===== src/rtl/dual_port_sram_bist_pkg.sv =====
`default_nettype none
// +----------------------------------------------------------------------------+
// | Module   : dual_port_sram_bist_pkg                                          |
// | Purpose  : States, March C- element descriptors and decode helpers.         |
// | Revision : 1.0 - initial release                                           |
// +----------------------------------------------------------------------------+
package dual_port_sram_bist_pkg;

    typedef enum logic [3:0] {
        ST_IDLE  = 4'd0,
        ST_M0    = 4'd1,
        ST_M1_R  = 4'd2,
        ST_M1_W  = 4'd3,
        ST_M2_R  = 4'd4,
        ST_M2_W  = 4'd5,
        ST_M3_R  = 4'd6,
        ST_M3_W  = 4'd7,
        ST_M4_R  = 4'd8,
        ST_M4_W  = 4'd9,
        ST_M5    = 4'd10,
        ST_DRAIN = 4'd11,
        ST_DONE  = 4'd12
    } bist_state_t;

    // Bit n describes element Mn; bits 6..7 pad past M5 so (element + 1) always indexes safely.
    localparam logic [7:0] c_ELEM_DOWN   = 8'b0001_1000;
    localparam logic [7:0] c_ELEM_READ   = 8'b0011_1110;
    localparam logic [7:0] c_ELEM_WRITE  = 8'b0001_1111;
    localparam logic [7:0] c_ELEM_RW     = 8'b0001_1110;
    localparam logic [7:0] c_ELEM_RD_INV = 8'b0001_0100;
    localparam logic [7:0] c_ELEM_WR_INV = 8'b0000_1010;

    function automatic logic [2:0] state_elem(input bist_state_t s);
        case (s)
            ST_M1_R, ST_M1_W: state_elem = 3'd1;
            ST_M2_R, ST_M2_W: state_elem = 3'd2;
            ST_M3_R, ST_M3_W: state_elem = 3'd3;
            ST_M4_R, ST_M4_W: state_elem = 3'd4;
            ST_M5:            state_elem = 3'd5;
            default:          state_elem = 3'd0;
        endcase
    endfunction

    function automatic logic state_is_march(input bist_state_t s);
        return (s >= ST_M0) && (s <= ST_M5);
    endfunction

    function automatic logic state_is_w_phase(input bist_state_t s);
        return (s == ST_M1_W) || (s == ST_M2_W) || (s == ST_M3_W) || (s == ST_M4_W);
    endfunction

endpackage
`default_nettype wire


===== src/rtl/bist_address_generator.sv =====
`default_nettype none
// +----------------------------------------------------------------------------+
// | Module   : bist_address_generator                                          |
// | Purpose  : Up/down address counter with load-to-start and last-address flag.|
// | Revision : 1.0 - initial release                                           |
// +----------------------------------------------------------------------------+
module bist_address_generator #(
    parameter int ADDR_WIDTH = 8
) (
    input  logic                  clk,
    input  logic                  rst,
    input  logic                  i_load,
    input  logic                  i_load_down,
    input  logic                  i_step,
    input  logic                  i_down,
    output logic [ADDR_WIDTH-1:0] o_addr,
    output logic                  o_last
);

    localparam logic [ADDR_WIDTH-1:0] c_ONE = {{(ADDR_WIDTH-1){1'b0}}, 1'b1};

    logic [ADDR_WIDTH-1:0] r_addr;

    always_ff @(posedge clk or posedge rst) begin
        if (rst) begin
            r_addr <= '0;
        end else if (i_load) begin
            r_addr <= i_load_down ? '1 : '0;
        end else if (i_step) begin
            r_addr <= i_down ? (r_addr - c_ONE) : (r_addr + c_ONE);
        end
    end

    assign o_addr = r_addr;
    assign o_last = i_down ? (r_addr == '0) : (r_addr == '1);

endmodule
`default_nettype wire


===== src/rtl/dual_port_sram_bist_controller.sv =====
`default_nettype none
// +----------------------------------------------------------------------------+
// | Module   : dual_port_sram_bist_controller                                  |
// | Purpose  : March C- BIST engine; writes on SRAM port A, reads on port B.    |
// | Revision : 1.0 - initial release                                           |
// +----------------------------------------------------------------------------+
module dual_port_sram_bist_controller
    import dual_port_sram_bist_pkg::*;
#(
    parameter int                    DATA_WIDTH   = 16,
    parameter int                    ADDR_WIDTH   = 8,
    parameter int                    READ_LATENCY = 1,
    parameter logic [DATA_WIDTH-1:0] BACKGROUND   = '0
) (
    input  logic                  Clk_In,
    input  logic                  Reset_In,
    input  logic                  Start_In,
    output logic [DATA_WIDTH-1:0] Sram_A_Data_Out,
    output logic [ADDR_WIDTH-1:0] Sram_A_Address_Out,
    output logic                  Sram_A_Write_Enable_Out,
    output logic                  Sram_A_Read_Enable_Out,
    output logic [ADDR_WIDTH-1:0] Sram_B_Address_Out,
    output logic                  Sram_B_Read_Enable_Out,
    output logic                  Sram_B_Write_Enable_Out,
    input  logic [DATA_WIDTH-1:0] Sram_B_Data_In,
    output logic                  Busy_Out,
    output logic                  Done_Out,
    output logic                  Pass_Out,
    output logic                  Fail_Out,
    output logic [ADDR_WIDTH-1:0] Fail_Address_Out,
    output logic [DATA_WIDTH-1:0] Fail_Data_Out,
    output logic [DATA_WIDTH-1:0] Fail_Expected_Out,
    output logic [7:0]            Error_Count_Out
);

    localparam logic [1:0] c_DRAIN_LAST = 2'(READ_LATENCY - 1);

    bist_state_t           r_state, w_next;
    logic [1:0]            r_drain_cnt;
    logic [2:0]            w_elem;
    logic                  w_march, w_rw, w_phase_w, w_rd, w_wr, w_last, w_down;
    logic                  w_load, w_load_down, w_step, w_accept;
    logic [ADDR_WIDTH-1:0] w_addr;
    logic [DATA_WIDTH-1:0] w_exp, w_wdata;

    logic                  r_dly_valid [READ_LATENCY];
    logic [DATA_WIDTH-1:0] r_dly_exp   [READ_LATENCY];
    logic [ADDR_WIDTH-1:0] r_dly_addr  [READ_LATENCY];
    logic                  w_mismatch;

    logic                  r_fail;
    logic [ADDR_WIDTH-1:0] r_fail_addr;
    logic [DATA_WIDTH-1:0] r_fail_data, r_fail_exp;
    logic [7:0]            r_err_cnt;

    assign w_elem    = state_elem(r_state);
    assign w_march   = state_is_march(r_state);
    assign w_phase_w = state_is_w_phase(r_state);
    assign w_rw      = c_ELEM_RW[w_elem];
    assign w_down    = c_ELEM_DOWN[w_elem];
    assign w_rd      = w_march && c_ELEM_READ[w_elem]  && !(w_rw && w_phase_w);
    assign w_wr      = w_march && c_ELEM_WRITE[w_elem] && !(w_rw && !w_phase_w);
    assign w_exp     = c_ELEM_RD_INV[w_elem] ? ~BACKGROUND : BACKGROUND;
    assign w_wdata   = c_ELEM_WR_INV[w_elem] ? ~BACKGROUND : BACKGROUND;

    bist_address_generator #(
        .ADDR_WIDTH (ADDR_WIDTH)
    ) u_addr_gen (
        .clk         (Clk_In),
        .rst         (Reset_In),
        .i_load      (w_load),
        .i_load_down (w_load_down),
        .i_step      (w_step),
        .i_down      (w_down),
        .o_addr      (w_addr),
        .o_last      (w_last)
    );

    always_ff @(posedge Clk_In or posedge Reset_In) begin
        if (Reset_In) begin
            r_state     <= ST_IDLE;
            r_drain_cnt <= 2'd0;
        end else begin
            r_state     <= w_next;
            r_drain_cnt <= (r_state == ST_DRAIN) ? (r_drain_cnt + 2'd1) : 2'd0;
        end
    end

    // Element ends load the next element's start address so the first cycle of the
    // following element already presents the right address (no idle cycles).
    always_comb begin
        w_next      = r_state;
        w_load      = 1'b0;
        w_load_down = 1'b0;
        w_step      = 1'b0;
        w_accept    = 1'b0;
        case (r_state)
            ST_IDLE, ST_DONE: begin
                if (Start_In) begin
                    w_accept = 1'b1;
                    w_load   = 1'b1;
                    w_next   = ST_M0;
                end
            end
            ST_M0, ST_M1_R, ST_M1_W, ST_M2_R, ST_M2_W,
            ST_M3_R, ST_M3_W, ST_M4_R, ST_M4_W, ST_M5: begin
                if (w_rw && !w_phase_w) begin
                    w_next = bist_state_t'(r_state + 4'd1);
                end else if (!w_last) begin
                    w_step = 1'b1;
                    if (w_rw) begin
                        w_next = bist_state_t'(r_state - 4'd1);
                    end
                end else begin
                    w_next      = bist_state_t'(r_state + 4'd1);
                    w_load      = 1'b1;
                    w_load_down = c_ELEM_DOWN[w_elem + 3'd1];
                end
            end
            ST_DRAIN: begin
                if (r_drain_cnt == c_DRAIN_LAST) begin
                    w_next = ST_DONE;
                end
            end
            default: w_next = ST_IDLE;
        endcase
    end

    assign w_mismatch = r_dly_valid[READ_LATENCY-1] &&
                        (Sram_B_Data_In != r_dly_exp[READ_LATENCY-1]);

    always_ff @(posedge Clk_In or posedge Reset_In) begin
        if (Reset_In) begin
            for (int i = 0; i < READ_LATENCY; i++) begin
                r_dly_valid[i] <= 1'b0;
                r_dly_exp[i]   <= '0;
                r_dly_addr[i]  <= '0;
            end
            r_fail      <= 1'b0;
            r_fail_addr <= '0;
            r_fail_data <= '0;
            r_fail_exp  <= '0;
            r_err_cnt   <= 8'd0;
        end else begin
            r_dly_valid[0] <= w_rd;
            r_dly_exp[0]   <= w_exp;
            r_dly_addr[0]  <= w_addr;
            for (int i = 1; i < READ_LATENCY; i++) begin
                r_dly_valid[i] <= r_dly_valid[i-1];
                r_dly_exp[i]   <= r_dly_exp[i-1];
                r_dly_addr[i]  <= r_dly_addr[i-1];
            end
            if (w_accept) begin
                r_fail      <= 1'b0;
                r_fail_addr <= '0;
                r_fail_data <= '0;
                r_fail_exp  <= '0;
                r_err_cnt   <= 8'd0;
            end else if (w_mismatch) begin
                if (r_err_cnt != 8'hFF) begin
                    r_err_cnt <= r_err_cnt + 8'd1;
                end
                if (!r_fail) begin
                    r_fail      <= 1'b1;
                    r_fail_addr <= r_dly_addr[READ_LATENCY-1];
                    r_fail_data <= Sram_B_Data_In;
                    r_fail_exp  <= r_dly_exp[READ_LATENCY-1];
                end
            end
        end
    end

    assign Sram_A_Data_Out         = w_wr ? w_wdata : '0;
    assign Sram_A_Address_Out      = w_wr ? w_addr : '0;
    assign Sram_A_Write_Enable_Out = w_wr;
    assign Sram_A_Read_Enable_Out  = 1'b0;
    assign Sram_B_Address_Out      = w_rd ? w_addr : '0;
    assign Sram_B_Read_Enable_Out  = w_rd;
    assign Sram_B_Write_Enable_Out = 1'b0;

    assign Busy_Out          = (r_state != ST_IDLE) && (r_state != ST_DONE);
    assign Done_Out          = (r_state == ST_DONE);
    assign Pass_Out          = Done_Out && !r_fail;
    assign Fail_Out          = r_fail;
    assign Fail_Address_Out  = r_fail_addr;
    assign Fail_Data_Out     = r_fail_data;
    assign Fail_Expected_Out = r_fail_exp;
    assign Error_Count_Out   = r_err_cnt;

endmodule
`default_nettype wire


===== config.mk =====
export PLATFORM = ihp-sg13g2
export DESIGN_NAME = dual_port_sram_bist_controller
export DESIGN_NICKNAME = d
export VERILOG_FILES = /design/src/rtl/dual_port_sram_bist_pkg.sv /design/src/rtl/bist_address_generator.sv /design/src/rtl/dual_port_sram_bist_controller.sv
export SDC_FILE = /design/constraint.sdc
export NUM_CORES = 1
export LEC_CHECK = 0
export BUFFER_PORTS_ARGS = -buffer_cell sg13g2_buf_2
export CORE_MARGIN = 20
export CORE_UTILIZATION = 40
export DETAILED_ROUTE_END_ITERATION = 16
export GPL_TIMING_DRIVEN = 0
export SLEW_MARGIN = 20
export SYNTH_ARGS = -nofsm -noshare
export SYNTH_HDL_FRONTEND = slang
export SYNTH_SLANG_ARGS = --single-unit

===== constraint.sdc =====
create_clock -name Clk_In -period 2.58 [get_ports Clk_In]
set_clock_uncertainty 0.1 [all_clocks]
set_input_delay 0.387 -clock Clk_In [delete_from_list [all_inputs] [get_ports Clk_In]]
set_output_delay 0.387 -clock Clk_In [all_outputs]
set_load 0.05 [all_outputs]

==> results.cfg, run 1 <==
[cells_and_area]
nets = 523
diodes = 0
stdcell_area_um2 = 7270
fin_util_pct = 54.1
final_layout_size_suffix_gt1_share_pct = 25.8
fin_cells = 508
synthToLayoutAreaGrowth_pct = 28.4

[synth]
synth_ff_type = dfrbpq_1
yosys-top-cells-count = dfrbpq_1, and2_1, buf_1, a21o_1, nor2_1
postSynthAreaPerCell_um2 = 16.3
synthTopCellsByArea = dfrbpq_1, and2_1, a21o_1
ys_seq_area_share_pct = 50.2
synth_most_common_cell = dfrbpq_1
synthesis.area_um2 = 5660
ys_ff_latch = 58
yosysTopAreaCell = dfrbpq_1
synth_cells = 348
synth.distinct_cells = 31
netlist.area_leader.share_pct = 50.2
yosys_warnings = 1

[floorplan]
die_h_um = 159
die_area_um2 = 25300
row_count = 30
tapCellCount = 0
pin_count = 107
core-area_um2 = 13400
start_util_pct = 42.1
die_w_um = 159

[critical_path]
slowest_delay_ns = 0.23
crit_path_cell_trace = buf_1, buf_1, nor3_1, nor3_1, buf_1, buf_1, and2_1, buf_2
r2r-end = Fail_Address_Out[1]$_DFFE_PP0P_
critPathBufInv = 5
r2r-start = r_state[2]$_DFFE_PP0P_
cp-start-kind = flop
regToRegSetupSlack_ns = 0.73
crit_start = r_state[1]$_DFFE_PP0P_
path_delay_family = buffers and inverters
critPathCapture = Sram_B_Address_Out[0]
worst_path_max_delay_cell = dfrbpq_1
crit_path_max_fanout = 8
arrival_ns = 1.65
rr_worst_depth = 9
worstSetupEndpointType = primary output
crit_required_ns = 2.09
crit_cells = 8
path_common_cell = buf_1
crit_type = reg2out

[timing]
setup_tns_ns = 0
maxSlewHeadroom_pct = 77.9
fin_crit_sh_pct = 82.9
drv_slew = 0
hold_viol_final = 0
finalSetupViolCount = 0
period_needed_ns = 2.14
grt_setup_unrepaired = no
fanout_violations = 1
worst_pin_slew_ns = 0.553
fmax_ghz = 0.467

[clock_tree]
clkLatencyLatePin_ns = 0.33
root_buffer = buf_4
htree_levels = 4
cts_setup_buffers = 0
ctsResizeCount = 0
cts_sinks = 58
cts_made_buffers = 17
ctsHoldBuffers = 0
cts_tree = done
clk_pin_slew_ns = 0.03
clockBufferDepth = 2

[routing]
wl_per_cell_um = 25.3
wl_metal4_um = 144
drtIter0Drc = 149
ant_nets = 0
totalWireLength_mm = 12.9
detail_route.first_pass.iterations = 6
routed-wl-metal3_mm = 6.08
metal2Wirelength_mm = 6.65
vias = 2885
drc = 0
viasPerCell = 5.68

[min_path]
holdPathStages = 0
hp-class = reg2reg

[global_route]
grt_pass1_wl_mm = 19.9
grt_overflow = 0
grt_pass1_vias = 2971
grt_max_degree = 17
grt_use_total_pct = 6.84
antenna_found_initial = 0

[power]
peakVddDrop_uv = 3500
finalPower_w = 0.00199
p_per_area_nw_per_um2 = 274
p_leak_nw = 427

[placed_design]
gp_congestion = 0.608
placed_area_um2 = 6850
io_buffer_count = 104
dp_cells = 485
dp_hpwl_mm = 10.3

[outcome]
violations = fanout limit
outcome = finished, violations left

[job]
cap_violations = 0
==> through the flow <==
step / setup WS [ns] / hold slack, ns
global placement: 0.411 / 0.0968
detailed placement: 0.585 / 0.100
global route: 0.324 / 0.116
CTS: 0.455 / 0.110
floorplan: 0.540 / 0.0922
finish: 0.440 / 0.111
==> area by class of cell <==
cell class	count	area (um^2)
fill	784	6170
sequential	58	2840
multi-input combinational	228	2360
timing repair buffer	136	1180
buffer	49	396
clock buffer	17	392
inverter	12	65.3
clock inverter	6	32.7
tie	2	14.5
==> routing by layer <==
metal   up-vias  global-route usage (%)  part of all wire [%]
Metal5        -                       0                     0
Metal1     1529                       -                     -
Metal4        0                       0                   1.1
Metal3       42                    11.3                    47
Metal2     1314                    16.7                    52
==> flip-flops by register name (all words and copies together), names as in the netlist <==
name / flops
Fail_Expected_Out: 1
Fail_Out: 1
r_drain_cnt: 2
Error_Count_Out: 8
Fail_Data_Out: 16
r_state: 4
r_dly_valid: 1
u_addr_gen.o_addr: 8
Fail_Address_Out: 8
r_dly_exp: 1
r_dly_addr: 8
==> cells in the final DEF (no fill, tap or decap), types with 6 or more instances in the layout <==
cell	instances
nor2_1	22
dfrbpq_1	58
inv_1	18
buf_2	109
nor2b_1	6
nor3_1	7
buf_1	73
nor4_1	7
a21o_1	30
nand2_1	7
buf_8	17
a21oi_1	18
a221oi_1	6
o21ai_1	12
and2_1	56
nand3_1	11
and4_1	6
==> where the power goes <==
group	internal, W	switching [W]
clock	0.000473	0.000264
sequential	0.00118	0.00000350
combinational	0.0000224	0.0000490
==> how the worst min path moves through the flow <==
stage,startpoint,to,slack [ns]
finish,u_addr_gen.o_addr[3]$_DFFE_PP0P_,r_dly_addr[3]$_DFF_PP0_,0.11
global route,u_addr_gen.o_addr[3]$_DFFE_PP0P_,r_dly_addr[3]$_DFF_PP0_,0.12
CTS,u_addr_gen.o_addr[3]$_DFFE_PP0P_,r_dly_addr[3]$_DFF_PP0_,0.11
detailed placement,u_addr_gen.o_addr[3]$_DFFE_PP0P_,r_dly_addr[3]$_DFF_PP0_,0.1
global placement,u_addr_gen.o_addr[3]$_DFFE_PP0P_,r_dly_addr[3]$_DFF_PP0_,0.1
floorplan,u_addr_gen.o_addr[3]$_DFFE_PP0P_,r_dly_addr[3]$_DFF_PP0_,0.09
==> kinds of logic after synthesis <==
kind of cell / after synthesis / share of synthesized area, %
buffers and inverters: 61 / 8.14
muxes: 5 / 1.60
other: 1 / 0.128
DFF: 58 / 50.2
and+or+nand+nor: 148 / 24.9
AOI/OAI and AO/OA: 72 / 14.3
xor gates and xnor gates: 3 / 0.769
Power figures use the tool's default switching activity.
==> run 2, diff against run 1 <==
Settings changed: ABC_AREA set to 1, PLACE_DENSITY set to 0.68.
Clock period 2.58 ns to 1.89 ns, I/O delays scaled along.
==> results.cfg, run 2 <==
[min_path]
hold_start = Sram_B_Data_In[7]
holdPathStages = 3
min_to = Fail_Data_Out[7]$_DFFE_PP0P_
hp-class = in2reg

[floorplan]
row_count = 30
tapCellCount = 0
start_util_pct = 42.1
core-area_um2 = 13400
die_w_um = 159
pin_count = 107
die_h_um = 159
die_area_um2 = 25200

[critical_path]
crit_path_max_fanout = 8
path_common_cell = nor2_1
crit_path_cell_trace = inv_8, nand3_1, nand2_2, buf_8, buf_1, nor2_1, a22oi_1, nor2_1, a21oi_2, a21oi_1, o21ai_1
r2r-end = u_addr_gen.o_addr[0]$_DFFE_PP0P_
regToRegSetupSlack_ns = 0.14
r2r-start = r_state[3]$_DFFE_PP0P_
slowest_delay_ns = 0.24
arrival_ns = 1.85
worstSetupEndpointType = flop
cp-start-kind = flop
crit_type = reg2reg
crit_required_ns = 1.99
rr_worst_depth = 11
worst_path_max_delay_cell = dfrbpq_2

[cells_and_area]
final_cell_mix = buf_2, inv_1, nand2_1, buf_1, dfrbpq_1
fin_cells = 557
stdcell_area_um2 = 7280
synthToLayoutAreaGrowth_pct = 29.3
fillers = 770
diodes = 0
nets = 572
largest_register_ffs = 16
final_common_cell = buf_2
final_layout_size_suffix_gt1_share_pct = 27.3

[power]
p_per_area_nw_per_um2 = 991
p_leak_nw = 424
peakVddDrop_uv = 10900

[clock_tree]
cts_sinks = 58
clkLatencyLatePin_ns = 0.33
root_buffer = buf_4
ctsHoldBuffers = 0
htree_levels = 4
clockBufferDepth = 2
cts_made_buffers = 17
cts_tree = done
clk_pin_slew_ns = 0.03

[timing]
finalSetupViolCount = 0
maxSlewHeadroom_pct = 88.3
worst_slack_ns = 0.139
period_needed_ns = 1.75
fmax_ghz = 0.571
hold_viol_final = 0
fanout_violations = 1
grt_setup_unrepaired = yes
worst_pin_slew_ns = 0.294
drv_slew = 0
fin_crit_sh_pct = 92.6

[synth]
synth_cells = 401
synth_ff_type = dfrbpq_1
netlist.area_leader.share_pct = 50.5
yosys-top-cells-count = nand2_1, dfrbpq_1, inv_1, nor2_1, o21ai_1
postSynthAreaPerCell_um2 = 14.0
synthTopCellsByArea = dfrbpq_1, nand2_1, o21ai_1
ys_ff_latch = 58
synth_most_common_cell = nand2_1
yosysTopAreaCell = dfrbpq_1
synth.distinct_cells = 28
ys_seq_area_share_pct = 50.5
synthesis.area_um2 = 5630
yosys_warnings = 1

[placed_design]
dp_cells = 528
io_buffer_count = 104
placed_area_um2 = 6740
dp_hpwl_mm = 10.3
post-place-ws_ns = -0.103
gp_congestion = 0.602

[routing]
viasPerCell = 5.54
ant_nets = 0
detail_route.first_pass.iterations = 4
wl_per_cell_um = 23.5
vias = 3086
drtIter0Drc = 182
drc = 0
totalWireLength_mm = 13.1

[global_route]
grt_max_degree = 17
grt_pass1_vias = 3141
grt_use_total_pct = 7.09
grt_overflow = 0
grt_pass1_wl_mm = 20.4
antenna_found_initial = 0

[outcome]
outcome = finished, violations left
violations = fanout limit

[job]
cap_violations = 0
[run 2: cell count changes after synthesis, moves of 6 or more]
cell / previous run / this run
nand2_1: 7 / 63
and2_1: 56 / 3
inv_1: 12 / 57
o21ai_1: 12 / 46
a21o_1: 30 / 1
nor2_1: 22 / 46
nand3_1: 11 / 20
a221oi_1: 6 / 0
and4_1: 6 / 0
buf_1: 41 / 35
[run 2: logic make-up (layout without fill, tap and decap cells)]
group	Yosys count	in the layout	synth area share, %
compound gates	71	71	11.9
xor+xnor	8	8	2.06
buf+inv	97	252	11.2
flops	58	58	50.5
other cells	1	2	0.129
simple gates	166	166	24.2
[run 2: routing by layer]
| layer | routed length [um] | vias to the layer above | GRT usage, % | part of all wire [%] |
|---|---|---|---|---|
| Metal5 | 0 | - | 0 | 0 |
| Metal4 | 284 | 0 | 0 | 2.2 |
| Metal3 | 6220 | 67 | 11.6 | 48 |
| Metal2 | 6570 | 1409 | 17.5 | 50 |
| Metal1 | - | 1610 | - | - |
[run 2: repair_timing]
action,CTS,global route
setup buffers,1,5
endpoints found under the setup margin,24,44
pin swaps,1,2
resized for setup,4,13
hold endpoints to repair,0,0
[run 2: area by class of cell]
| cell class | instances | area [um^2] | area share, % |
|---|---|---|---|
| flip-flops and latches | 58 | 2850 | 39.1 |
| multi-input cells | 245 | 2160 | 29.7 |
| repair buffers | 132 | 1200 | 16.4 |
| clock buffers | 17 | 392 | 5.38 |
| inverters | 58 | 332 | 4.56 |
| plain buffers | 39 | 305 | 4.19 |
| clock inverters | 6 | 32.7 | 0.449 |
| tie cells | 2 | 14.5 | 0.199 |
[run 2: critical path, delay by kind of cell (launching register included)]
| kind | cells | cell delay [ns] |
|---|---|---|
| compound gates | 4 | 0.56 |
| buf+inv | 3 | 0.29 |
| flops | 1 | 0.24 |
| simple gates | 4 | 0.43 |
[run 2: power by group]
part | internal, W | switching (W) | total, W
logic | 0.00113 | 0.00248 | 0.00362
clock network | 0.000646 | 0.000361 | 0.00101
registers | 0.00236 | 0.000229 | 0.00259
total | 0.00414 | 0.00307 | 0.00722
[run 2: how the worst max path moves through the flow]
stage,end,cells past startpoint,slack [ns],start
finish,u_addr_gen.o_addr[0]$_DFFE_PP0P_,11,0.14,r_state[3]$_DFFE_PP0P_
detailed placement,Fail_Data_Out[10]$_DFFE_PP0P_,12,-0.10,r_state[2]$_DFFE_PP0P_
global route,u_addr_gen.o_addr[0]$_DFFE_PP0P_,11,-0.004,r_state[3]$_DFFE_PP0P_
floorplan,Pass_Out,3,0.11,r_state[3]$_DFFE_PP0P_
CTS,Sram_B_Address_Out[4],9,0.02,r_state[1]$_DFFE_PP0P_
global placement,u_addr_gen.o_addr[4]$_DFFE_PP0P_,2,-0.16,Reset_In
[run 2: metrics by stage]
| stage | utilization (%) | hold WS, ns | power, W | setup TNS [ns] |
|---|---|---|---|---|
| 6_report | 54.4 | 0.0441 | 0.00722 | 0 |
| 5_1_grt | 54.4 | 0.0188 | 0.00761 | -0.00726 |
| 4_1_cts | 53.6 | 0.0304 | 0.00712 | 0 |
| 3_5_place_dp | 50.4 | 0.141 | 0.00608 | -1.27 |
| 3_3_place_gp | 49.2 | 0.138 | 0.00594 | -8.67 |
| 2_1_floorplan | - | 0.112 | 0.00507 | 0 |
